This run uses the ASAP7 PDK with modified .lib files. The gates' delay, capacitance and power values were changed, so the results differ from those of the original ASAP7. The other PDK files (.lef, .gds, wire RC) are unchanged.

**src/rtl/useq_mem_arb.sv**
```systemverilog
// useq_mem_arb: shares one BRAM port between the useq core and a host.
// The core normally has priority; a waiting host is force-granted after
// STARVE_MAX contended cycles. host_halt parks the core in reset and hands
// the port to the host exclusively, with a one-cycle release state on exit.
module useq_mem_arb #(
  parameter int ADDR_W     = 12,
  parameter int DATA_W     = 8,
  parameter int STARVE_MAX = 15
) (
  input  logic              clk,
  input  logic              rst,
  input  logic              core_req,
  input  logic [ADDR_W-1:0] core_addr,
  input  logic              core_wren,
  input  logic [DATA_W-1:0] core_wdata,
  output logic              core_stall,
  output logic              core_rst_n,
  input  logic              host_halt,
  input  logic              host_req,
  input  logic              host_we,
  input  logic [ADDR_W-1:0] host_addr,
  input  logic [DATA_W-1:0] host_wdata,
  output logic              host_gnt,
  output logic              host_rvalid,
  output logic [DATA_W-1:0] host_rdata,
  output logic [ADDR_W-1:0] ram_addr,
  output logic              ram_wren,
  output logic [DATA_W-1:0] ram_din,
  input  logic [DATA_W-1:0] ram_dout
);

  typedef enum logic [1:0] {
    ST_CORE = 2'd0,
    ST_HALT = 2'd1,
    ST_HREL = 2'd2
  } state_t;

  localparam logic [7:0] STARVE_LIM = 8'(STARVE_MAX);

  state_t      state_q, state_d;
  logic [7:0]  starve_q, starve_d;
  logic        rvalid_q, rvalid_d;
  logic        core_rst_n_q, core_rst_n_d;

  logic        host_gnt_s;
  logic        core_own_s;
  logic        starve_at_lim_s;

  // Counter never exceeds the limit; >= keeps the compare robust anyway.
  assign starve_at_lim_s = (starve_q >= STARVE_LIM);

  // Arbitration, starvation counting and next-state selection.
  always_comb begin
    state_d    = state_q;
    starve_d   = 8'd0;
    host_gnt_s = 1'b0;
    core_own_s = 1'b0;
    if (rst) begin
      state_d = ST_CORE;
    end else begin
      case (state_q)
        ST_CORE: begin
          core_own_s = core_req;
          host_gnt_s = host_req & (~core_req | starve_at_lim_s);
          if (host_halt) begin
            state_d = ST_HALT;
          end else begin
            state_d = ST_CORE;
          end
          // Count only cycles where the host asked and the core won.
          if (host_req & ~host_gnt_s) begin
            starve_d = starve_at_lim_s ? starve_q : (starve_q + 8'd1);
          end else begin
            starve_d = 8'd0;
          end
        end
        ST_HALT: begin
          host_gnt_s = host_req;
          if (host_halt) begin
            state_d = ST_HALT;
          end else begin
            state_d = ST_HREL;
          end
        end
        ST_HREL: begin
          // Core is still in reset here, so the host keeps the port.
          host_gnt_s = host_req;
          if (host_halt) begin
            state_d = ST_HALT;
          end else begin
            state_d = ST_CORE;
          end
        end
        default: begin
          state_d = ST_CORE;
        end
      endcase
    end
  end

  // BRAM port steering: the granted host owns the port, else the core does.
  always_comb begin
    ram_addr = core_addr;
    ram_wren = 1'b0;
    ram_din  = core_wdata;
    if (host_gnt_s) begin
      ram_addr = host_addr;
      ram_wren = host_we;
      ram_din  = host_wdata;
    end else begin
      ram_addr = core_addr;
      ram_wren = core_own_s & core_wren;
      ram_din  = core_wdata;
    end
  end

  // Next values for the read-valid flag and the core reset line.
  always_comb begin
    rvalid_d     = host_gnt_s & ~host_we;
    core_rst_n_d = (state_d == ST_CORE) & ~rst;
  end

  // State and output registers with synchronous reset.
  always_ff @(posedge clk) begin
    if (rst) begin
      state_q      <= ST_CORE;
      starve_q     <= 8'd0;
      rvalid_q     <= 1'b0;
      core_rst_n_q <= 1'b0;
    end else begin
      state_q      <= state_d;
      starve_q     <= starve_d;
      rvalid_q     <= rvalid_d;
      core_rst_n_q <= core_rst_n_d;
    end
  end

  assign host_gnt   = host_gnt_s;
  assign core_stall = core_own_s & host_gnt_s;
  // Masking with rst drops a read whose data would surface during reset.
  assign host_rvalid = rvalid_q & ~rst;
  // BRAM output is already registered; pass it through only on the pulse.
  assign host_rdata  = host_rvalid ? ram_dout : {DATA_W{1'b0}};
  assign core_rst_n  = core_rst_n_q & ~rst;

endmodule

```
**config.mk**
```make
export PLATFORM = asap7
export DESIGN_NAME = useq_mem_arb
export DESIGN_NICKNAME = d
export VERILOG_FILES = /design/src/rtl/useq_mem_arb.sv
export SDC_FILE = /design/constraint.sdc
export NUM_CORES = 1
export LEC_CHECK = 0
export ABC_AREA = 0
export BC_NLDM_LIB_FILES = /design/modified/asap7sc7p5t_AO_RVT_FF_nldm_211120.lib /design/modified/asap7sc7p5t_INVBUF_RVT_FF_nldm_220122.lib /design/modified/asap7sc7p5t_OA_RVT_FF_nldm_211120.lib /design/modified/asap7sc7p5t_SIMPLE_RVT_FF_nldm_211120.lib /design/modified/asap7sc7p5t_SEQ_RVT_FF_nldm_220123.lib
export BUFFER_PORTS_ARGS = -buffer_cell BUFx2_ASAP7_75t_R
export CAP_MARGIN = 10
export CORE_AREA = 1 1 6.7 6.9
export CORNER = BC
export DETAILED_ROUTE_END_ITERATION = 10
export DIE_AREA = 0 0 7.7 7.9
export PLACE_DENSITY = 0.83
export SLEW_MARGIN = 30
export SYNTH_ARGS = -nofsm -noshare
export SYNTH_HDL_FRONTEND = slang
export SYNTH_SLANG_ARGS = --single-unit
```
**constraint.sdc**
```tcl
# times in ps, capacitances in fF
create_clock -name clk -period 170 [get_ports clk]
set_input_delay 34 -clock clk [delete_from_list [all_inputs] [get_ports clk]]
set_output_delay 34 -clock clk [all_outputs]
set_load 5 [all_outputs]
```
**asap7_excerpts/config.mk**
```make
# Excerpt of asap7/config.mk
# The design's config.mk overrides what is set with ?=.
export DONT_USE_CELLS          = *x1p*_ASAP7* *xp*_ASAP7*
export DONT_USE_CELLS          += SDF* ICG*
export IO_PLACER_H             ?= M4
export IO_PLACER_V             ?= M5
export MIN_ROUTING_LAYER       ?= M2
export MIN_CLK_ROUTING_LAYER   ?= M4
export MAX_ROUTING_LAYER       ?= M7
```
**asap7_excerpts/tech.lef**
```lef
# Excerpt of asap7/lef/asap7_tech_1x_201209.lef
LAYER M1
  TYPE ROUTING ;
  DIRECTION VERTICAL ;
  PITCH 0.036 ;
  WIDTH 0.018 ;
END M1
LAYER M2
  TYPE ROUTING ;
  DIRECTION HORIZONTAL ;
  WIDTH 0.018 ;
  PITCH 0.045 0.036 ;
END M2
LAYER M3
  TYPE ROUTING ;
  DIRECTION VERTICAL ;
  PITCH 0.036 ;
  WIDTH 0.018 ;
END M3
LAYER M4
  TYPE ROUTING ;
  DIRECTION HORIZONTAL ;
  PITCH 0.048 ;
  WIDTH 0.024 ;
END M4
LAYER M5
  TYPE ROUTING ;
  DIRECTION VERTICAL ;
  PITCH 0.048 ;
  WIDTH 0.024 ;
END M5
LAYER M6
  TYPE ROUTING ;
  DIRECTION HORIZONTAL ;
  PITCH 0.064 ;
  WIDTH 0.032 ;
END M6
LAYER M7
  TYPE ROUTING ;
  DIRECTION VERTICAL ;
  PITCH 0.064 ;
  WIDTH 0.032 ;
  TYPE ROUTING ;
  DIRECTION VERTICAL ;
END M7
# Excerpt of asap7/lef/asap7sc7p5t_28_R_1x_220121a.lef
SITE asap7sc7p5t
  CLASS CORE ;
  SIZE 0.054 BY 0.270 ;
END asap7sc7p5t
```
**asap7_excerpts/setRC.tcl**
```tcl
# Excerpt of asap7/setRC.tcl
# kohm/um and fF/um, for estimates until the routed wires are extracted.
set_layer_rc -layer M2 -resistance 4.62311E-02 -capacitance 1.84542E-01
set_layer_rc -layer M3 -resistance 3.63251E-02 -capacitance 1.53955E-01
set_layer_rc -layer M4 -resistance 2.03083E-02 -capacitance 1.89434E-01
set_layer_rc -layer M5 -resistance 1.93005E-02 -capacitance 1.71593E-01
set_layer_rc -layer M6 -resistance 1.18619E-02 -capacitance 1.76146E-01
set_layer_rc -layer M7 -resistance 1.25311E-02 -capacitance 1.47030E-01
set_wire_rc -signal -resistance 3.23151E-02 -capacitance 1.73323E-01
set_wire_rc -clock -resistance 5.13971E-02 -capacitance 1.44549E-01
```
**asap7_excerpts/modified/cells.lib**
```liberty
/* modified .lib (not the original values) */
/* An excerpt, not the whole library; the values are the modified ones that the flow read. Cells:
   for some kinds of gate, the type with the most total area after synthesis (run 1). It also covers
   part of the worst setup path after synthesis (run 1). Delay tables are given for some arcs of
   that path, cut to the rows and columns near its slews and loads. Of an arc's conditions, only
   those that set its delay on the path are kept. Further tables are examples, with their first few
   index points only. All files have the units and conditions of the first. Everything else is left
   out. */
/* /design/modified/asap7sc7p5t_AO_RVT_FF_nldm_211120.lib (modified) */
library (asap7sc7p5t_AO_RVT_FF_nldm_211120) {
  delay_model : table_lookup;
  capacitive_load_unit (1,ff);
  leakage_power_unit : "1pW";
  time_unit : "1ps";
  voltage_unit : "1V";
  nom_voltage : 0.77;
  lu_table_template (delay_template_7x7_x1) {
    variable_1 : input_net_transition;
    variable_2 : total_output_net_capacitance;
  }
  power_lut_template (power_template_7x7_x1) {
    variable_1 : input_transition_time;
    variable_2 : total_output_net_capacitance;
  }
  cell (AO21x2_ASAP7_75t_R) {
    area : 0.10206;
    leakage_power () {
      value : 219.339;
    }
    pin (Y) {
      direction : output;
      function : "(A1 * A2) + (B)";
      timing () {
        related_pin : "B";
        timing_sense : positive_unate;
        timing_type : combinational;
        when : "(!A1 * A2)";
        cell_fall (delay_template_7x7_x1) {
          index_1 ("5, 10, 20");
          index_2 ("1.44, 2.88, 5.76");
          values ( \
            "15.8153, 17.9759, 21.5683", \
            "16.7958, 18.9639, 22.5534", \
            "18.7528, 20.9059, 24.4875" \
          );
        }
      }
      internal_power () {
        related_pin : "B";
        when : "(!A1 * !A2)";
        rise_power (power_template_7x7_x1) {
          index_1 ("5, 10, 20");
          index_2 ("1.44, 2.88");
          values ( \
            "0.208291, 0.21872", \
            "0.197739, 0.205755", \
            "0.199404, 0.202087" \
          );
        }
      }
    }
    pin (A1) {
      direction : input;
      capacitance : 0.607242;
      rise_capacitance : 0.607242;
      fall_capacitance : 0.600649;
    }
    pin (A2) {
      direction : input;
      capacitance : 0.622847;
      rise_capacitance : 0.622772;
      fall_capacitance : 0.622847;
    }
    pin (B) {
      direction : input;
      capacitance : 0.623095;
      rise_capacitance : 0.616044;
      fall_capacitance : 0.623095;
    }
  }
}
/* /design/modified/asap7sc7p5t_INVBUF_RVT_FF_nldm_220122.lib (modified) */
library (asap7sc7p5t_INVBUF_RVT_FF_nldm_211120) {
  lu_table_template (delay_template_7x7_x1) {
    variable_1 : input_net_transition;
    variable_2 : total_output_net_capacitance;
  }
  cell (BUFx6f_ASAP7_75t_R) {
    area : 0.1458;
    leakage_power () {
      value : 245.274;
    }
    pin (Y) {
      direction : output;
      function : "A";
      timing () {
        related_pin : "A";
        timing_sense : positive_unate;
        timing_type : combinational;
        cell_fall (delay_template_7x7_x1) {
          index_1 ("5, 10");
          index_2 ("5.76, 11.52");
          values ( \
            "10.1027, 12.1856", \
            "11.3879, 13.4862" \
          );
        }
      }
    }
    pin (A) {
      direction : input;
      capacitance : 1.41315;
      rise_capacitance : 1.41315;
      fall_capacitance : 1.4094;
    }
  }
  cell (INVx1_ASAP7_75t_R) {
    area : 0.04374;
    leakage_power () {
      value : 45.0104;
    }
    pin (Y) {
      direction : output;
      function : "!A";
      timing () {
        related_pin : "A";
        timing_sense : negative_unate;
        timing_type : combinational;
        cell_rise (delay_template_7x7_x1) {
          index_1 ("5, 10, 20");
          index_2 ("0.72, 1.44");
          values ( \
            "4.83918, 6.67921", \
            "6.21629, 8.24607", \
            "8.16516, 10.8613" \
          );
        }
      }
    }
    pin (A) {
      direction : input;
      capacitance : 0.690553;
      rise_capacitance : 0.690515;
      fall_capacitance : 0.690553;
    }
  }
}
/* /design/modified/asap7sc7p5t_OA_RVT_FF_nldm_211120.lib (modified) */
library (asap7sc7p5t_OA_RVT_FF_nldm_211120) {
  lu_table_template (delay_template_7x7_x1) {
    variable_1 : input_net_transition;
    variable_2 : total_output_net_capacitance;
  }
  power_lut_template (power_template_7x7_x1) {
    variable_1 : input_transition_time;
    variable_2 : total_output_net_capacitance;
  }
  cell (OA21x2_ASAP7_75t_R) {
    area : 0.10206;
    leakage_power () {
      value : 114.841;
    }
    pin (Y) {
      direction : output;
      function : "(A1 * B) + (A2 * B)";
      timing () {
        related_pin : "A2";
        timing_sense : positive_unate;
        timing_type : combinational;
        cell_fall (delay_template_7x7_x1) {
          index_1 ("5, 10");
          index_2 ("1.44, 2.88");
          values ( \
            "12.837, 14.7256", \
            "13.8988, 15.7486" \
          );
        }
      }
      internal_power () {
        related_pin : "B";
        when : "(!A1 * A2)";
        rise_power (power_template_7x7_x1) {
          index_1 ("5, 10");
          index_2 ("1.44, 2.88, 5.76");
          values ( \
            "0.336072, 0.351625, 0.368956", \
            "0.32694, 0.34146, 0.359713" \
          );
        }
      }
    }
    pin (A1) {
      direction : input;
      capacitance : 0.624541;
      rise_capacitance : 0.616221;
      fall_capacitance : 0.624541;
    }
    pin (A2) {
      direction : input;
      capacitance : 0.654975;
      rise_capacitance : 0.654975;
      fall_capacitance : 0.654905;
    }
    pin (B) {
      direction : input;
      capacitance : 0.642684;
      rise_capacitance : 0.642684;
      fall_capacitance : 0.635545;
    }
  }
}
/* /design/modified/asap7sc7p5t_SIMPLE_RVT_FF_nldm_211120.lib (modified) */
library (asap7sc7p5t_SIMPLE_RVT_FF_nldm_250407) {
  lu_table_template (delay_template_7x7) {
    variable_1 : input_net_transition;
    variable_2 : total_output_net_capacitance;
  }
  cell (AND2x2_ASAP7_75t_R) {
    area : 0.08748;
    cell_leakage_power : 125.204;
    leakage_power () {
      value : 125.204;
    }
    pin (Y) {
      direction : output;
      function : "(A * B)";
    }
    pin (A) {
      direction : input;
      capacitance : 0.723875;
      rise_capacitance : 0.723875;
      fall_capacitance : 0.709422;
    }
    pin (B) {
      direction : input;
      capacitance : 0.738574;
      rise_capacitance : 0.737458;
      fall_capacitance : 0.738574;
    }
  }
  cell (AND3x4_ASAP7_75t_R) {
    area : 0.20412;
    pin (Y) {
      direction : output;
      function : "(A * B * C)";
      timing () {
        related_pin : "A";
        timing_sense : positive_unate;
        timing_type : combinational;
        cell_fall (delay_template_7x7) {
          index_1 ("10, 20");
          index_2 ("2.88, 5.76, 11.52");
          values ( \
            "12.8822, 14.5747, 17.4087", \
            "15.1777, 16.8673, 19.7039" \
          );
        }
      }
    }
    pin (A) {
      direction : input;
      capacitance : 1.38913;
      rise_capacitance : 1.38653;
      fall_capacitance : 1.38913;
    }
    pin (B) {
      direction : input;
      capacitance : 1.33211;
      rise_capacitance : 1.33211;
      fall_capacitance : 1.29079;
    }
    pin (C) {
      direction : input;
      capacitance : 1.37752;
      rise_capacitance : 1.37752;
      fall_capacitance : 1.33478;
    }
  }
  cell (NAND2x1_ASAP7_75t_R) {
    area : 0.08748;
    cell_leakage_power : 113.185;
    leakage_power () {
      value : 113.185;
    }
    pin (Y) {
      direction : output;
      function : "(!A) + (!B)";
      timing () {
        related_pin : "A";
        timing_sense : negative_unate;
        timing_type : combinational;
        cell_rise (delay_template_7x7) {
          index_1 ("5, 10, 20");
          index_2 ("0.72, 1.44");
          values ( \
            "6.35905, 8.0009", \
            "7.70306, 9.35472", \
            "10.0813, 12.0465" \
          );
        }
      }
    }
    pin (A) {
      direction : input;
      capacitance : 1.11135;
      rise_capacitance : 1.11135;
      fall_capacitance : 1.07667;
    }
    pin (B) {
      direction : input;
      capacitance : 1.11297;
      rise_capacitance : 1.11131;
      fall_capacitance : 1.11297;
    }
  }
  cell (NOR2x1_ASAP7_75t_R) {
    area : 0.08748;
    cell_leakage_power : 73.8554;
    leakage_power () {
      value : 73.8554;
    }
    pin (Y) {
      direction : output;
      function : "(!A * !B)";
      timing () {
        related_pin : "A";
        timing_sense : negative_unate;
        timing_type : combinational;
        cell_rise (delay_template_7x7) {
          index_1 ("5, 10, 20");
          index_2 ("0.72, 1.44, 2.88");
          values ( \
            "5.76612, 7.3715, 10.5114", \
            "6.80184, 8.45846, 11.6141", \
            "8.13618, 10.1113, 13.6177" \
          );
        }
      }
    }
    pin (A) {
      direction : input;
      capacitance : 1.06765;
      rise_capacitance : 1.0317;
      fall_capacitance : 1.06765;
    }
    pin (B) {
      direction : input;
      capacitance : 1.08211;
      rise_capacitance : 1.08211;
      fall_capacitance : 1.08019;
    }
  }
  cell (OR3x1_ASAP7_75t_R) {
    area : 0.08748;
    cell_leakage_power : 71.3506;
    leakage_power () {
      value : 71.3506;
    }
    pin (Y) {
      direction : output;
      function : "(A) + (B) + (C)";
    }
    pin (A) {
      direction : input;
      capacitance : 0.647158;
      rise_capacitance : 0.647158;
      fall_capacitance : 0.645942;
    }
    pin (B) {
      direction : input;
      capacitance : 0.607055;
      rise_capacitance : 0.595445;
      fall_capacitance : 0.607055;
    }
    pin (C) {
      direction : input;
      capacitance : 0.639805;
      rise_capacitance : 0.626831;
      fall_capacitance : 0.639805;
    }
  }
  cell (OR4x2_ASAP7_75t_R) {
    area : 0.11664;
    pin (Y) {
      direction : output;
      function : "(A) + (B) + (C) + (D)";
      timing () {
        related_pin : "C";
        timing_sense : positive_unate;
        timing_type : combinational;
        cell_fall (delay_template_7x7) {
          index_1 ("10, 20, 40");
          index_2 ("1.44, 2.88, 5.76");
          values ( \
            "21.789, 24.0166, 27.5832", \
            "22.965, 25.1918, 28.7584", \
            "25.2614, 27.4926, 31.065" \
          );
        }
      }
    }
    pin (A) {
      direction : input;
      capacitance : 0.650383;
      rise_capacitance : 0.650383;
      fall_capacitance : 0.649247;
    }
    pin (B) {
      direction : input;
      capacitance : 0.60783;
      rise_capacitance : 0.59625;
      fall_capacitance : 0.60783;
    }
    pin (C) {
      direction : input;
      capacitance : 0.605566;
      rise_capacitance : 0.593492;
      fall_capacitance : 0.605566;
    }
    pin (D) {
      direction : input;
      capacitance : 0.623418;
      rise_capacitance : 0.609853;
      fall_capacitance : 0.623418;
    }
  }
  cell (TIELOx1_ASAP7_75t_R) {
    area : 0.04374;
    cell_leakage_power : 1.39527;
    leakage_power () {
      value : 1.39527;
    }
    pin (L) {
      direction : output;
      function : "0";
    }
  }
  cell (XOR2x2_ASAP7_75t_R) {
    area : 0.16038;
    cell_leakage_power : 175.069;
    leakage_power () {
      value : 175.069;
    }
    pin (Y) {
      direction : output;
      function : "(A * !B) + (!A * B)";
      timing () {
        related_pin : "A";
        timing_sense : non_unate;
        timing_type : combinational;
        cell_rise (delay_template_7x7) {
          index_1 ("5, 10");
          index_2 ("1.44, 2.88, 5.76");
          values ( \
            "17.6032, 19.5733, 22.927", \
            "18.7214, 20.6946, 24.0476" \
          );
        }
      }
    }
    pin (A) {
      direction : input;
      capacitance : 1.21491;
      rise_capacitance : 1.12084;
      fall_capacitance : 1.21491;
    }
    pin (B) {
      direction : input;
      capacitance : 1.31972;
      rise_capacitance : 1.31972;
      fall_capacitance : 1.31174;
    }
  }
}
/* /design/modified/asap7sc7p5t_SEQ_RVT_FF_nldm_220123.lib (modified) */
library (asap7sc7p5t_SEQ_RVT_FF_nldm_220123) {
  lu_table_template (delay_template_7x7) {
    variable_1 : input_net_transition;
    variable_2 : total_output_net_capacitance;
  }
  power_lut_template (passive_power_template_7x1) {
    variable_1 : input_transition_time;
  }
  cell (DFFHQNx1_ASAP7_75t_R) {
    area : 0.2916;
    leakage_power () {
      value : 213.991;
    }
    pin (QN) {
      direction : output;
      function : "IQN";
      timing () {
        related_pin : "CLK";
        timing_sense : non_unate;
        timing_type : rising_edge;
        cell_fall (delay_template_7x7) {
          index_1 ("5, 10");
          index_2 ("2.88, 5.76");
          values ( \
            "34.915, 42.3574", \
            "36.1998, 43.6414" \
          );
        }
      }
    }
    pin (CLK) {
      direction : input;
      capacitance : 0.53245;
      rise_capacitance : 0.527798;
      fall_capacitance : 0.53245;
      internal_power () {
        when : "(!D * !QN)";
        fall_power (passive_power_template_7x1) {
          index_1 ("5, 10, 20");
          values ( \
            "0.832129, 0.825412, 0.819434" \
          );
        }
      }
    }
    pin (D) {
      direction : input;
      capacitance : 0.633777;
      rise_capacitance : 0.633777;
      fall_capacitance : 0.631641;
    }
    ff (IQN,IQNN) {
      clocked_on : "CLK";
      next_state : "!D";
    }
  }
}
```
The following results are with the modified .lib, not the original.
## Word-level counts from Yosys, hierarchy flattened

Index checks and enable logic that the tools add are counted.

| cells by class | value |
|---|---|
| add/sub/neg operators | 1 |
| magnitude comparators | 1 |
| equality and inequality tests | 2 |
| mux-type cells | 12 |
| bitwise operators | 15 |
| reductions and logical operators | 5 |

Operators by type and width:

| kind | number |
|---|---|
| 8-bit two-way mux | 2 |
| 12-bit two-way mux | 1 |
| 8-bit by 1-bit adder with 8-bit output, second input constant | 1 |
| 1-bit bitwise AND | 8 |
| 8-bit by 4-bit greater-or-equal comparator with 1-bit output, second input constant | 1 |
| 1-bit NOT | 6 |
| 1-bit two-way mux | 5 |
| 2-bit zero test | 2 |
| 2-bit two-way mux | 2 |
| 2-bit one-hot mux with 2 select lines | 1 |
| 2-bit OR reduction | 2 |
| 3-bit OR reduction | 1 |
| 2-bit by 1-bit equality test with 1-bit output, second input constant | 1 |
| 2-bit equality test, second input constant | 1 |
| 1-bit one-hot mux with 2 select lines | 1 |
| 1-bit OR | 1 |

| storage, ports and cells | value |
|---|---|
| bits in registers | 12 |
| bits of input ports | 55 |
| output and inout port bits | 33 |
| logic and storage cells | 40 |

## Depth between registers and ports, before layout

Gate-level depths: netlist (run 1).

| depth | value |
|---|---|
| depth in word-level cells | 7 |
| gate-level depth with buffers | 5 |

## Least setup slack after synthesis (run 1)

OpenSTA, ideal clock, no wires.

| path | value |
|---|---|
| path type | reg2out |
| from | reg starve_q[0] |
| to | out ram_addr[10] |
| arrival | 123.0 ps |
| required time | 136.0 ps |
| setup slack | 13.0 ps |
| stages on the path, launching flop included | 6 |
| path buffers | 1 |
| cell sequence | DFFHQNx1 > OR4x2 > AND3x4 > BUFx6f > OA21x2 > AO21x2 |

| on the way | value |
|---|---|
| longest elaborated chain between the ends | 6 |

Ends and longest elaborated chain:

| item | RTL line | RTL |
|---|---|---|
| start: declaration | 41 | `logic [7:0] starve_q, starve_d;` |
| start signal: assignment | 132 | `starve_q <= starve_d;` |
| 8-bit by 4-bit greater-or-equal comparator with 1-bit output | 50 | `assign starve_at_lim_s = (starve_q >= STARVE_LIM);` |
| 1-bit OR | 64 | `host_gnt_s = host_req & (~core_req \| starve_at_lim_s);` |
| 1-bit bitwise AND | 64 |  |
| 1-bit one-hot mux with 2 select lines | 61 | `case (state_q)` |
| 1-bit two-way mux | 58 | `if (rst) begin` |
| 12-bit two-way mux | 106 | `if (host_gnt_s) begin` |
| end: declaration | 26 | `output logic [ADDR_W-1:0] ram_addr,` |

Every way passes these cells.

## Worst setup path after layout (run 1)

| path | value |
|---|---|
| from | reg starve_q[1] |
| to | out ram_din[5] |

| on the way | value |
|---|---|
| longest elaborated chain between the ends | 6 |

Ends and longest elaborated chain:

| item | RTL line | RTL |
|---|---|---|
| 8-bit by 4-bit greater-or-equal comparator with 1-bit output | 50 |  |
| 1-bit OR | 64 |  |
| 1-bit bitwise AND | 64 |  |
| 1-bit one-hot mux with 2 select lines | 61 |  |
| 1-bit two-way mux | 58 |  |
| 8-bit two-way mux | 106 |  |
| end: declaration | 28 | `output logic [DATA_W-1:0] ram_din,` |

Every way passes these cells.

## Cells and area after synthesis (run 1), for the excerpt's cell types

Cells by type:

| cell type | number | area (sq um) |
|---|---|---|
| DFFHQNx1 | 12 | 3.499 |
| OA21x2 | 20 | 2.041 |
| AO21x2 | 18 | 1.837 |
| AND2x2 | 12 | 1.050 |
| BUFx6f | 4 | 0.583 |
| NOR2x1 | 3 | 0.262 |
| INVx1 | 5 | 0.219 |
| AND3x4 | 1 | 0.204 |
| NAND2x1 | 2 | 0.175 |
| OR3x1 | 2 | 0.175 |
| XOR2x2 | 1 | 0.160 |
| OR4x2 | 1 | 0.117 |
| TIELOx1 | 1 | 0.044 |
| other types (9) | 18 | 1.779 |
| total | 100 | 12.145 |

## Cell delays on the worst setup path before layout (run 1)

OpenSTA, ideal clock, no wires.

| start of the path | value |
|---|---|
| path type | reg2out |
| clock arrival at the launching flip-flop | 0.0 ps |

Arc by arc:

| cell type | timing arc | transitions | input slew (ps) | load (fF) | cell delay (ps) |
|---|---|---|---|---|---|
| DFFHQNx1 | CLK to QN | rise to fall | 0.0 | 4.50 | 37.8 |
| OR4x2 | C to Y | fall to fall | 27.2 | 2.82 | 25.9 |
| AND3x4 | A to Y | fall to fall | 10.8 | 6.31 | 15.0 |
| BUFx6f | A to Y | fall to fall | 9.0 | 6.82 | 11.5 |
| OA21x2 | A2 to Y | fall to fall | 7.0 | 0.62 | 12.2 |
| AO21x2 | B to Y | fall to fall | 4.6 | 5.00 | 20.5 |

| end of the path | value |
|---|---|
| arrival | 123.0 ps |
| required time | 136.0 ps |
| setup slack | 13.0 ps |

The following results are with the modified .lib, not the original.
==> tab_implementation.tex, run 1 <==
\begin{tabular}{lr}
\hline
Metric & Value \\
\hline
\multicolumn{2}{l}{\textbf{Status}} \\
\quad Outcome & complete, but fails checks \\
\quad Violations in the final reports & setup timing \\
\multicolumn{2}{l}{\textbf{Route}} \\
\quad Final routed wirelength across all metal layers & between 400 and 500 um \\
\quad Number of iterations in the first detailed-routing pass & 2 \\
\quad Routed via count divided by cell count & approximately 5.6 \\
\quad M3 wire len & between 150 and 200 um \\
\quad ANT nets after route & 0 \\
\quad Drt wl/cell & 1.65 um \\
\quad Vias & around 1400 \\
\quad M2 routed wirelength after detailed routing & 125 um \\
\quad M4 wire length & between 50 and 60 um \\
\quad Initial detailed-routing violation count & 12 \\
\quad DRC viols & 0 \\
\multicolumn{2}{l}{\textbf{Worst setup path}} \\
\quad Largest stage delay on the critical path & 33 ps \\
\quad Worst reg2reg setup slack & between 60 and 70 ps \\
\quad CP max stage cell & DFFHQNx1\_ASAP7\_75t\_R \\
\quad Top cell family by delay on the critical path & simple AND/OR/NAND/NOR gates \\
\quad Startpoint types & flop \\
\quad Required time at the worst-slack endpoint & between 100 and 150 ps \\
\quad Ordered list of cells on the worst path & OR4x2, AND3x4, BUFx12f, OA21x2, AO21x2, BUFx6f \\
\quad Critical Path AT & between 150 and 200 ps \\
\quad Reg-to-Reg Start & starve\_q[1]\$\_SDFFE\_PP0N\_ \\
\quad Worst-path fanout max & 20 \\
\quad Kind of critical path & flop to output pin \\
\quad Termination of the worst setup path & ram\_din[5] \\
\quad Worst path bufs/invs & 2 \\
\quad First element of the critical path & starve\_q[1]\$\_SDFFE\_PP0N\_ \\
\quad Number of stages on the worst setup path & 6 \\
\quad RR Endpoint & rvalid\_q\$\_SDFF\_PP0\_ \\
\quad Worst R2R Path Depth & 4 \\
\quad Capturing element type of the critical path & output pin \\
\multicolumn{2}{l}{\textbf{Floorplanning}} \\
\quad Die Span X & 7.70 um \\
\quad Initial core utilization & 0.378 \\
\quad Number of top-level pins & roughly 90 \\
\quad Core Area & between 30 and 40 um\^{}2 \\
\quad Std-Cell Rows & 21 \\
\quad Die area & just over 60 um\^{}2 \\
\quad Die height & 7.90 um \\
\multicolumn{2}{l}{\textbf{CTS}} \\
\quad Clock tree sinks & 12 \\
\quad Number of buffers created by CTS & 3 \\
\quad Clock transition at path regs & between 10 and 15 ps \\
\quad Later-pin clock latency in the skew report & around 23 ps \\
\quad Level count of the clock H-tree & 1 \\
\quad \# hold bufs at CTS & 0 \\
\quad CTS tree & done \\
\quad Maximum buffer depth of the clock tree & 2 \\
\quad Library cell used as clock root buffer & BUFx2\_ASAP7\_75t\_R \\
\multicolumn{2}{l}{\textbf{Yosys}} \\
\quad Share of the synthesized netlist area taken by xor and xnor gates & 0.0132 \\
\quad Synthesis-stage register bit count & 12 \\
\quad Most area-consuming cells after synthesis & DFFHQNx1\_ASAP7\_75t\_R 29\%, OA21x2\_ASAP7\_75t\_R 17\%, AO21x2\_ASAP7\_75t\_R 15\% \\
\quad Most area-hungry cell type in the Yosys netlist & DFFHQNx1\_ASAP7\_75t\_R \\
\quad Number of unique standard cell types used by synthesis & 22 \\
\quad Dominant combinational cell family by area after synthesis & compound AO/OA/AOI/OAI gates \\
\quad Top cell type's share of synthesized area & 0.288 \\
\quad Adder and majority cell fraction of the synthesized area & 0 \\
\quad Cell area after technology mapping & 12.1 um\^{}2 \\
\quad Number of warnings issued by yosys & 1 \\
\quad Synth Area per Inst & 0.121 um\^{}2 \\
\quad Fraction of the mapped netlist area in compound gates & 0.379 \\
\quad Number of instances in the synthesized netlist & 100 \\
\quad Part of the Yosys area used for sequential elements & 0.288 \\
\quad Simple-gate portion of the synthesized area & 0.235 \\
\multicolumn{2}{l}{\textbf{Timing}} \\
\quad Number of failing hold endpoints at the final stage & 0 \\
\quad Total count of max-transition violations in the final report & 0 \\
\quad Max Fclk & about 5.4 GHz \\
\quad Number of failing setup endpoints in the final timing report & 21 \\
\quad Setup TNS Final & -310 ps \\
\quad Max-slew headroom at the worst pin & 0.877 \\
\quad Fin crit period & about 190 ps \\
\quad Clock Skews & around 1.4 ps \\
\quad Transition time at the pin with the least slew margin & about 39 ps \\
\quad Unrepaired setup endpoints after global routing & true \\
\quad PnR worst setup slack & -16.1 ps \\
\quad Fin crit share & 1.09 \\
\quad Minimum hold slack & between 20 and 25 ps \\
\multicolumn{2}{l}{\textbf{Placement}} \\
\quad Buffers added on ports & 87 \\
\quad Cell area after placement & between 20 and 25 um\^{}2 \\
\quad Post-Place Setup Slack & $\sim$5.9 ps \\
\quad Weighted congestion reported at the end of routability-driven placement & 0.528 \\
\quad Sum of net half-perimeters after detailed placement & $\sim$340 um \\
\multicolumn{2}{l}{\textbf{Power and ir drop}} \\
\quad Largest vdd supply drop & around 0.0083 V \\
\quad Power per standard cell area & between 15000 and 20000 mW/mm\^{}2 \\
\quad Leakage power summed over all cells & about 18 nW \\
\multicolumn{2}{l}{\textbf{GRT}} \\
\quad First-pass GRT wire length & approximately 640 um \\
\quad Pin count of the biggest net entering global routing & 21 \\
\quad Number of global-route vias before repair & about 1400 \\
\quad Leftover overflow at the end of global routing & 0 \\
\quad Global-route usage over all layers & 0.0822 \\
\multicolumn{2}{l}{\textbf{Final layout}} \\
\quad Layout Nets & between 200 and 300 \\
\quad Commonest non-fill, non-tap cells in the layout & 68 x BUFx2\_ASAP7\_75t\_R, 23 x BUFx6f\_ASAP7\_75t\_R, 20 x OA21x2\_ASAP7\_75t\_R \\
\quad Final Cell Area & between 20 and 25 um\^{}2 \\
\quad Synth-to-Final Area Change & 88.0\% \\
\quad Proportion of layout cells with a drive suffix above 1 & 0.810 \\
\quad Most common cell after layout, fill and taps aside & BUFx2\_ASAP7\_75t\_R \\
\quad Antenna diode instance count & 0 \\
\multicolumn{2}{l}{\textbf{Flow run}} \\
\quad Maximum Capacitance Violations & 0 \\
\multicolumn{2}{l}{\textbf{Min path}} \\
\quad Path type of the worst min-delay path & input pin to flop \\
\quad Number of cells traversed by the worst hold path & 3 \\
\hline
\end{tabular}
worst min path at each step:
stage	start	to	slack, ps
CTS	host_halt	state_q[1]$_SDFF_PP0_	22
floorplan	starve_q[3]$_SDFFE_PP0N_	starve_q[3]$_SDFFE_PP0N_	35
finish	host_halt	state_q[1]$_SDFF_PP0_	22
global route	host_we	rvalid_q$_SDFF_PP0_	22
detailed placement	starve_q[3]$_SDFFE_PP0N_	starve_q[3]$_SDFFE_PP0N_	36
global placement	starve_q[3]$_SDFFE_PP0N_	starve_q[3]$_SDFFE_PP0N_	36
tightest hold or removal path, delay by kind of cell:
kind	cells	cell delay, ps
buf+inv	2	13
simple gates	1	8
stage by stage:
| step | utilization | total power, mW | std cells |
|---|---|---|---|
| 4_1_cts | 0.706 | 0.406 | 246 |
| 3_5_place_dp | 0.628 | 0.284 | 236 |
| 3_3_place_gp | 0.628 | 0.283 | 236 |
| 5_1_grt | 0.710 | 0.414 | 247 |
| 2_1_floorplan | - | 0.223 | 103 |
| 6_report | 0.710 | 0.406 | 247 |
synth_stat cells:
cell type	count
NAND2x1_ASAP7_75t_R	2
NOR2x2_ASAP7_75t_R	1
AND2x2_ASAP7_75t_R	12
OAI21x1_ASAP7_75t_R	1
OR3x1_ASAP7_75t_R	2
OA21x2_ASAP7_75t_R	20
OR4x1_ASAP7_75t_R	1
AO21x1_ASAP7_75t_R	3
AND3x4_ASAP7_75t_R	1
DFFHQNx1_ASAP7_75t_R	12
BUFx6f_ASAP7_75t_R	4
AND3x1_ASAP7_75t_R	6
AND4x1_ASAP7_75t_R	1
AO21x2_ASAP7_75t_R	18
OA211x2_ASAP7_75t_R	2
XOR2x2_ASAP7_75t_R	1
BUFx3_ASAP7_75t_R	2
INVx1_ASAP7_75t_R	5
AO32x1_ASAP7_75t_R	1
NOR2x1_ASAP7_75t_R	3
TIELOx1_ASAP7_75t_R	1
OR4x2_ASAP7_75t_R	1
logic make-up after synthesis:
group	after synthesis
DFF	12
and+or+nand+nor	30
xor gates and xnor gates	1
buffers and inverters	11
other	1
AOI/OAI and AO/OA	45
sequential cells by signal, summed over array words and instances (netlist names):
| name | flops |
|---|---|
| core_rst_n_q | 1 |
| rvalid_q | 1 |
| starve_q | 8 |
| state_q | 2 |
where the power goes:
part	total, mW	internal, mW	switching (mW)	leakage (nW)
sequential	0.125	0.124	0.00188	2.71
clock	0.0943	0.0562	0.0381	0.266
combinational	0.186	0.114	0.0721	14.8
what timing repair did:
item | CTS | global route
hold endpoints to repair | 0 | 0
pin swaps | 3 | 5
cloned | 2 | 0
setup endpoints to repair | 22 | 22
resized for setup | 46 | 2
setup buffers | 4 | 1
layer usage:
metal	track usage	vias up	part of all wire
M7	0	-	0
M6	0	0	0
M5	0.0455	0	0.083
M4	0.0396	43	0.14
M3	0.177	113	0.47
M2	0.139	662	0.31
M1	-	557	-
area by class of cell:
class,count,area [um^2]
Timing Repair Buffer,104,9.67
Clock buffer,4,0.394
Multi-Input combinational cell,76,7.65
Inverter,5,0.219
Tap cell,42,1.22
Fill cell,165,9.32
Tie cell,4,0.175
Sequential cell,12,3.50
Power figures use the tool's default switching activity.
==> inputs of run 2 (changes only) <==
CORE_AREA = 1 1 7 7.2   (was 1 1 6.7 6.9)
DIE_AREA = 0 0 8 8.2   (was 0 0 7.7 7.9)
PLACE_DENSITY = 0.78   (was 0.83)
clock period = 160 ps   (was 170 ps; I/O delays follow)
The following results are with the modified .lib, not the original.
==> tab_implementation.tex, run 2 (synthesis results as in run 1) <==
\begin{tabular}{lr}
\hline
Metric & Value \\
\hline
\multicolumn{2}{l}{\textbf{Route}} \\
\quad DRC viols & 0 (unchanged) \\
\quad Routed via count divided by cell count & 5.51 (-1.1\%) \\
\quad Final routed wirelength across all metal layers & 409 um (+0.25\%) \\
\quad Initial detailed-routing violation count & 20 (+8) \\
\quad Vias & 1371 (-0.29\%) \\
\quad Drt wl/cell & 1.64 um (-0.56\%) \\
\quad Number of iterations in the first detailed-routing pass & 2 (unchanged) \\
\quad ANT nets after route & 0 (unchanged) \\
\multicolumn{2}{l}{\textbf{Worst setup path}} \\
\quad Worst path bufs/invs & 2 (unchanged) \\
\quad CP max stage cell & DFFHQNx1\_ASAP7\_75t\_R \\
\quad Largest stage delay on the critical path & 37 ps (+4 ps) \\
\quad Ordered list of cells on the worst path & AND3x1, AND3x4, NOR2x2, BUFx6f, AO21x2, BUFx6f \\
\quad Top cell family by delay on the critical path & simple AND/OR/NAND/NOR gates \\
\quad Capturing element type of the critical path & output pin \\
\quad Critical Path AT & 149 ps (-3 ps) \\
\quad Required time at the worst-slack endpoint & 128 ps (-8 ps) \\
\quad Reg-to-Reg Start & starve\_q[1]\$\_SDFFE\_PP0N\_ \\
\quad Worst-path fanout max & 20 (unchanged) \\
\quad First element of the critical path & state\_q[1]\$\_SDFF\_PP0\_ \\
\quad Startpoint types & flop \\
\quad Kind of critical path & flop to output pin \\
\quad Cell mode on critical path & BUFx6f\_ASAP7\_75t\_R \\
\multicolumn{2}{l}{\textbf{CTS}} \\
\quad Later-pin clock latency in the skew report & 23 ps (about the same) \\
\quad Clock transition at path regs & 13 ps (about the same) \\
\quad Library cell used as clock root buffer & BUFx2\_ASAP7\_75t\_R \\
\quad CTS tree & done \\
\quad Level count of the clock H-tree & 1 (unchanged) \\
\quad Number of buffers created by CTS & 3 (unchanged) \\
\quad Maximum buffer depth of the clock tree & 2 (unchanged) \\
\quad Clock tree sinks & 12 (unchanged) \\
\multicolumn{2}{l}{\textbf{GRT}} \\
\quad Pin count of the biggest net entering global routing & 21 (unchanged) \\
\quad Number of global-route vias before repair & 1469 (+3.6\%) \\
\quad Leftover overflow at the end of global routing & 0 (unchanged) \\
\quad Global-route usage over all layers & 0.0775 (-0.00471) \\
\quad First-pass GRT wire length & 649 um (+2.0\%) \\
\multicolumn{2}{l}{\textbf{Final layout}} \\
\quad Proportion of layout cells with a drive suffix above 1 & 0.805 (-0.00488) \\
\quad Layout Nets & 261 (unchanged) \\
\quad Top flop regs & starve\_q: 8 flops, state\_q: 2 flops \\
\quad Antenna diode instance count & 0 (unchanged) \\
\quad Most flops, register & starve\_q \\
\quad Commonest non-fill, non-tap cells in the layout & 67 x BUFx2\_ASAP7\_75t\_R, 26 x BUFx6f\_ASAP7\_75t\_R, 20 x OA21x2\_ASAP7\_75t\_R \\
\quad Synth-to-Final Area Change & 90.4\% \\
\quad Number of flip-flops under the largest register name & 8 (unchanged) \\
\quad Most common cell after layout, fill and taps aside & BUFx2\_ASAP7\_75t\_R \\
\multicolumn{2}{l}{\textbf{Power and ir drop}} \\
\quad Leakage power summed over all cells & 18.0 nW (+1.4\%) \\
\quad Largest vdd supply drop & 0.00462 V (-45\%) \\
\quad Sum of internal, switching and leakage power & 0.433 mW (+6.8\%) \\
\quad Power per standard cell area & 18700 mW/mm\^{}2 (+5.4\%) \\
\multicolumn{2}{l}{\textbf{Floorplanning}} \\
\quad Initial core utilization & 0.344 (-0.0336) \\
\quad Std-Cell Rows & 22 (+4.8\%) \\
\quad Die height & 8.20 um (+3.8\%) \\
\quad Number of top-level pins & 88 (unchanged) \\
\quad Die area & 65.6 um\^{}2 (+7.8\%) \\
\quad Core Area & 35.3 um\^{}2 (+9.8\%) \\
\quad Die Span X & 8 um (+3.9\%) \\
\multicolumn{2}{l}{\textbf{Timing}} \\
\quad Number of failing setup endpoints in the final timing report & 23 (+9.5\%) \\
\quad PnR worst setup slack & -20.9 ps (-4.81 ps) \\
\quad Fin crit period & around 180 ps \\
\quad Clock Skews & 1.33 ps (-0.0328 ps) \\
\quad Total count of max-transition violations in the final report & 0 (unchanged) \\
\quad Max-slew headroom at the worst pin & 0.876 (-0.000985) \\
\quad Transition time at the pin with the least slew margin & 39.7 ps (+0.315 ps) \\
\quad Number of failing hold endpoints at the final stage & 0 (unchanged) \\
\quad Max Fclk & 5.53 GHz \\
\quad Unrepaired setup endpoints after global routing & true \\
\quad Setup TNS Final & -436 ps (-126 ps) \\
\quad Fin crit share & 1.13 \\
\multicolumn{2}{l}{\textbf{Min path}} \\
\quad Path type of the worst min-delay path & input pin to flop \\
\quad Start point of the worst hold path & host\_halt \\
\multicolumn{2}{l}{\textbf{Flow run}} \\
\quad Maximum Capacitance Violations & 0 (unchanged) \\
\multicolumn{2}{l}{\textbf{Status}} \\
\quad Outcome & complete, but fails checks \\
\quad Violations in the final reports & setup timing \\
\multicolumn{2}{l}{\textbf{Placement}} \\
\quad Weighted congestion reported at the end of routability-driven placement & 0.545 (+3.2\%) \\
\quad Buffers added on ports & 87 (unchanged) \\
\quad Sum of net half-perimeters after detailed placement & 339 um (+1.2\%) \\
\hline
\end{tabular}
[run 2: tightest hold or removal path: stages]
cell	delay (ps)
BUFx2_ASAP7_75t_R	9
OR4x1_ASAP7_75t_R	8
INVx1_ASAP7_75t_R	4
[run 2: report_power, final]
group	switching (mW)	leakage [nW]	internal, mW
logic	0.0775	15.1	0.124
registers	0.00197	2.71	0.131
clock network	0.0391	0.266	0.0596
[run 2: path summary, 6_finish.rpt]
path / end / slack, ps / cells after the start
worst max-delay path: ram_din[0] / -21 / 6
worst min-delay path: state_q[1]$_SDFF_PP0_ / 21 / 3
worst max register to register: rvalid_q$_SDFF_PP0_ / 45 / 6
worst min register to register: starve_q[0]$_SDFFE_PP0N_ / 41 / 2
[run 2: final cells by class]
class / instances / area [um^2]
inverter: 5 / 0.219
tap: 44 / 1.28
sequential: 12 / 3.50
fill: 174 / 12.2
tie: 4 / 0.175
multi-input combinational: 76 / 7.70
timing repair buffer: 104 / 9.86
clock buffer: 4 / 0.394
[run 2: what timing repair did]
action,4_1_cts,5_1_grt
hold buffers,0,0
gates resized for setup,49,8
endpoints found under the hold margin,0,0
endpoints found under the setup margin,23,23
pin swaps,2,11
setup buffers,2,2
gates cloned,0,1
[run 2: stage by stage]
stage / cells / setup slack [ps] / hold slack (ps) / instance area, um^2 / util
after floorplan: 103 / 4.96 / 34.4 / 12.3 / -
after global routing: 249 / -25.3 / 20.2 / 23.1 / 0.655
after CTS: 247 / -20.4 / 20.2 / 22.8 / 0.645
after detailed placement: 241 / 0.0532 / 41.5 / 20.5 / 0.581
final: 249 / -20.9 / 20.7 / 23.1 / 0.655
after global placement: 241 / 1.77 / 40.5 / 20.5 / 0.581
[run 2: layer usage]
metal  GRT usage  routed length (um)  vias up
M1             -                   -      557
M2         0.146                 137      658
M3         0.154                 189      109
M4        0.0258                  39       47
M5        0.0562                  43        0
M6             0                   0        0
M7             0                   0        -
==> inputs of run 3 (changes only) <==
ABC_AREA = 1   (was 0)
CORE_AREA = 1 1 7.6 7.8   (was 1 1 7 7.2)
DIE_AREA = 0 0 8.6 8.8   (was 0 0 8 8.2)
PLACE_DENSITY = 0.77   (was 0.78)
The following results are with the modified .lib, not the original.
==> tab_implementation.tex, run 3 <==
\begin{tabular}{lr}
\hline
Metric & Value \\
\hline
\multicolumn{2}{l}{\textbf{Timing}} \\
\quad Number of failing hold endpoints at the final stage & 0 (unchanged) \\
\quad Fin crit period & 181 ps (-0.215 ps) \\
\quad Number of failing setup endpoints in the final timing report & 23 (unchanged) \\
\quad PnR worst setup slack & -20.7 ps (+0.215 ps) \\
\quad Max Fclk & 5.53 GHz (+0.12\%) \\
\quad Unrepaired setup endpoints after global routing & true \\
\quad Setup TNS Final & -400 ps (+35.6 ps) \\
\quad Total count of max-transition violations in the final report & 0 (unchanged) \\
\quad Fin crit share & 1.13 (-0.00135) \\
\quad Clock Skews & 1.41 ps (+0.0853 ps) \\
\quad Max-slew headroom at the worst pin & 0.878 (+0.00164) \\
\quad Transition time at the pin with the least slew margin & 39.1 ps (-0.525 ps) \\
\multicolumn{2}{l}{\textbf{Floorplanning}} \\
\quad Core Area & 42.3 um\^{}2 (+20\%) \\
\quad Initial core utilization & 0.378 (+0.0342) \\
\quad Die height & 8.80 um (+7.3\%) \\
\quad Die area & 75.7 um\^{}2 (+15\%) \\
\quad Number of top-level pins & 88 (unchanged) \\
\quad Die Span X & 8.60 um (+7.5\%) \\
\quad Std-Cell Rows & 24 (+9.1\%) \\
\multicolumn{2}{l}{\textbf{Worst setup path}} \\
\quad Ordered list of cells on the worst path & NOR2x2, NAND2x2, NAND2x2, OAI21x1, BUFx6f, NOR2x2, NOR2x2, BUFx6f \\
\quad Largest stage delay on the critical path & 37 ps (about the same) \\
\quad Top cell family by delay on the critical path & simple AND/OR/NAND/NOR gates \\
\quad Capturing element type of the critical path & output pin \\
\quad Critical Path AT & 149 ps (about the same) \\
\quad Worst-path fanout max & 8 (-60\%) \\
\quad Kind of critical path & flop to output pin \\
\quad Required time at the worst-slack endpoint & 128 ps (about the same) \\
\quad Worst path bufs/invs & 2 (unchanged) \\
\quad CP max stage cell & DFFHQNx1\_ASAP7\_75t\_R \\
\quad Cell mode on critical path & NOR2x2\_ASAP7\_75t\_R \\
\quad Startpoint types & flop \\
\multicolumn{2}{l}{\textbf{Yosys}} \\
\quad Synthesis-stage register bit count & 12 (unchanged) \\
\quad Adder and majority cell fraction of the synthesized area & 0 (unchanged) \\
\quad Share of the synthesized netlist area taken by xor and xnor gates & 0.0100 (-0.00320) \\
\quad Number of warnings issued by yosys & 1 (unchanged) \\
\quad Part of the Yosys area used for sequential elements & 0.218 (-0.0697) \\
\quad Most area-hungry cell type in the Yosys netlist & DFFHQNx1\_ASAP7\_75t\_R \\
\quad Dominant combinational cell family by area after synthesis & simple AND/OR/NAND/NOR gates \\
\quad Top cell type's share of synthesized area & 0.218 (-0.0697) \\
\quad Cell area after technology mapping & 16.0 um\^{}2 (+32\%) \\
\quad Fraction of the mapped netlist area in compound gates & 0.194 (-0.186) \\
\quad Most common cell in the netlist & NOR2x1\_ASAP7\_75t\_R \\
\quad Number of instances in the synthesized netlist & 131 (+31\%) \\
\quad Async S/R FF share, synth & 0 (unchanged) \\
\quad Top cells by instance count after synthesis & 29 x NOR2x1\_ASAP7\_75t\_R, 22 x AOI21x1\_ASAP7\_75t\_R, 21 x NOR2x2\_ASAP7\_75t\_R \\
\quad Most area-consuming cells after synthesis & DFFHQNx1\_ASAP7\_75t\_R 22\%, NOR2x2\_ASAP7\_75t\_R 19\%, AOI21x1\_ASAP7\_75t\_R 16\% \\
\quad Number of unique standard cell types used by synthesis & 20 (-9.1\%) \\
\quad Simple-gate portion of the synthesized area & 0.496 (+0.261) \\
\quad Synth Area per Inst & 0.122 um\^{}2 (+0.71\%) \\
\quad Synth Flop Type & DFFHQNx1\_ASAP7\_75t\_R \\
\multicolumn{2}{l}{\textbf{Final layout}} \\
\quad Top flop regs & starve\_q: 8 flops, state\_q: 2 flops \\
\quad Layout Nets & 297 (+14\%) \\
\quad Number of flip-flops under the largest register name & 8 (unchanged) \\
\quad Most flops, register & starve\_q \\
\quad Synth-to-Final Area Change & 68.5\% \\
\quad Most common cell after layout, fill and taps aside & BUFx2\_ASAP7\_75t\_R \\
\quad Commonest non-fill, non-tap cells in the layout & 67 x BUFx2\_ASAP7\_75t\_R, 32 x BUFx3\_ASAP7\_75t\_R, 26 x NOR2x2\_ASAP7\_75t\_R \\
\quad Proportion of layout cells with a drive suffix above 1 & 0.663 (-0.142) \\
\quad Fillers & 235 (+35\%) \\
\quad Antenna diode instance count & 0 (unchanged) \\
\multicolumn{2}{l}{\textbf{Status}} \\
\quad Outcome & complete, but fails checks \\
\quad Violations in the final reports & setup timing \\
\multicolumn{2}{l}{\textbf{Flow run}} \\
\quad Maximum Capacitance Violations & 0 (unchanged) \\
\multicolumn{2}{l}{\textbf{Route}} \\
\quad Drt wl/cell & 1.43 um (-13\%) \\
\quad ANT nets after route & 0 (unchanged) \\
\quad Routed via count divided by cell count & 5.26 (-4.5\%) \\
\quad Number of iterations in the first detailed-routing pass & 2 (unchanged) \\
\quad DRC viols & 0 (unchanged) \\
\quad Initial detailed-routing violation count & 4 (-80\%) \\
\quad Final routed wirelength across all metal layers & 413 um (+0.98\%) \\
\quad Vias & 1515 (+11\%) \\
\multicolumn{2}{l}{\textbf{Placement}} \\
\quad Buffers added on ports & 87 (unchanged) \\
\quad Weighted congestion reported at the end of routability-driven placement & 0.517 (-5.2\%) \\
\quad Sum of net half-perimeters after detailed placement & 351 um (+3.4\%) \\
\multicolumn{2}{l}{\textbf{Power and ir drop}} \\
\quad Largest vdd supply drop & 0.00253 V (-45\%) \\
\quad Power per standard cell area & 14700 mW/mm\^{}2 (-22\%) \\
\quad Leakage power summed over all cells & 22.4 nW (+24\%) \\
\quad Sum of internal, switching and leakage power & 0.397 mW (-8.5\%) \\
\multicolumn{2}{l}{\textbf{CTS}} \\
\quad Library cell used as clock root buffer & BUFx2\_ASAP7\_75t\_R \\
\quad \# hold bufs at CTS & 0 (unchanged) \\
\quad Clock tree sinks & 12 (unchanged) \\
\quad CTS tree & done \\
\quad Clock transition at path regs & 13 ps (about the same) \\
\quad Level count of the clock H-tree & 1 (unchanged) \\
\quad Maximum buffer depth of the clock tree & 2 (unchanged) \\
\quad Number of buffers created by CTS & 3 (unchanged) \\
\quad Later-pin clock latency in the skew report & 22 ps (about the same) \\
\multicolumn{2}{l}{\textbf{Min path}} \\
\quad Path type of the worst min-delay path & input pin to flop \\
\multicolumn{2}{l}{\textbf{GRT}} \\
\quad First-pass GRT wire length & 692 um (+6.6\%) \\
\quad Leftover overflow at the end of global routing & 0 (unchanged) \\
\quad Global-route usage over all layers & 0.0701 (-0.00738) \\
\quad Pin count of the biggest net entering global routing & 23 (+9.5\%) \\
\quad Number of global-route vias before repair & 1565 (+6.5\%) \\
\hline
\end{tabular}
run 3: cell types whose count changed in the layout (fill, tap and decap cells not counted), sizes merged, moves of 2 or more:
cell   change
BUF        +6
OA21      -17
AO21      -21
INV        +3
AOI21     +22
OA211      -2
NAND2      +2
AND3       -4
NOR2      +46
AND4       +2
run 3: kinds of logic (layout without fill, tap and decap cells):
family,Yosys count,in the layout
flops,12,12
simple gates,74,74
compound gates,27,27
buf+inv,16,122
other cells,1,4
xor+xnor,1,1
run 3: what timing repair did:
item	4_1_cts	5_1_grt
setup endpoints to repair	23	23
pin swaps	9	1
setup buffers	2	0
gates cloned	2	0
resized for setup	43	3
run 3: cell type report:
type | instances | area [um^2] | area share
flip-flops and latches | 12 | 3.50 | 0.130
tie cells | 4 | 0.175 | 0.00648
inverters | 8 | 0.365 | 0.0135
well taps | 48 | 1.40 | 0.0518
multi-input cells | 102 | 11.6 | 0.431
clock buffers | 3 | 0.219 | 0.00810
repair buffers | 111 | 9.71 | 0.360
run 3: layer usage:
| metal | wire (um) | global-route usage |
|---|---|---|
| M2 | 155 | 0.149 |
| M5 | 49 | 0.0414 |
| M4 | 34 | 0.0220 |
| M6 | 0 | 0 |
| M3 | 174 | 0.131 |
| M7 | 0 | 0 |
run 3: power by group:
group          internal, mW  switching [mW]  total, mW
registers             0.131         0.00203      0.133
logic                0.0976           0.101      0.199
clock network        0.0286          0.0364     0.0650
run 3: path summary, 6_finish.rpt:
check,from,endpoint,cells past startpoint,slack [ps]
max,starve_q[1]$_SDFFE_PP0N_,ram_addr[3],8,-21
min,host_we,rvalid_q$_SDFF_PP0_,2,16
max reg2reg,state_q[1]$_SDFF_PP0_,starve_q[2]$_SDFFE_PP0N_,5,46
min reg2reg,starve_q[0]$_SDFFE_PP0N_,starve_q[0]$_SDFFE_PP0N_,2,44
run 3: metrics by stage:
| stage | utilization | hold slack, ps | setup WS, ps | std cells | instance area [um^2] |
|---|---|---|---|---|---|
| 5_1_grt | 0.638 | 15.4 | -25.4 | 288 | 27.0 |
| 2_1_floorplan | - | 31.6 | 2.58 | 134 | 16.2 |
| 6_report | 0.638 | 16.1 | -20.7 | 288 | 27.0 |
| 3_3_place_gp | 0.590 | 41.6 | 0.413 | 281 | 25.0 |
| 3_5_place_dp | 0.590 | 42.0 | -0.487 | 281 | 25.0 |
| 4_1_cts | 0.635 | 15.9 | -19.4 | 288 | 26.9 |
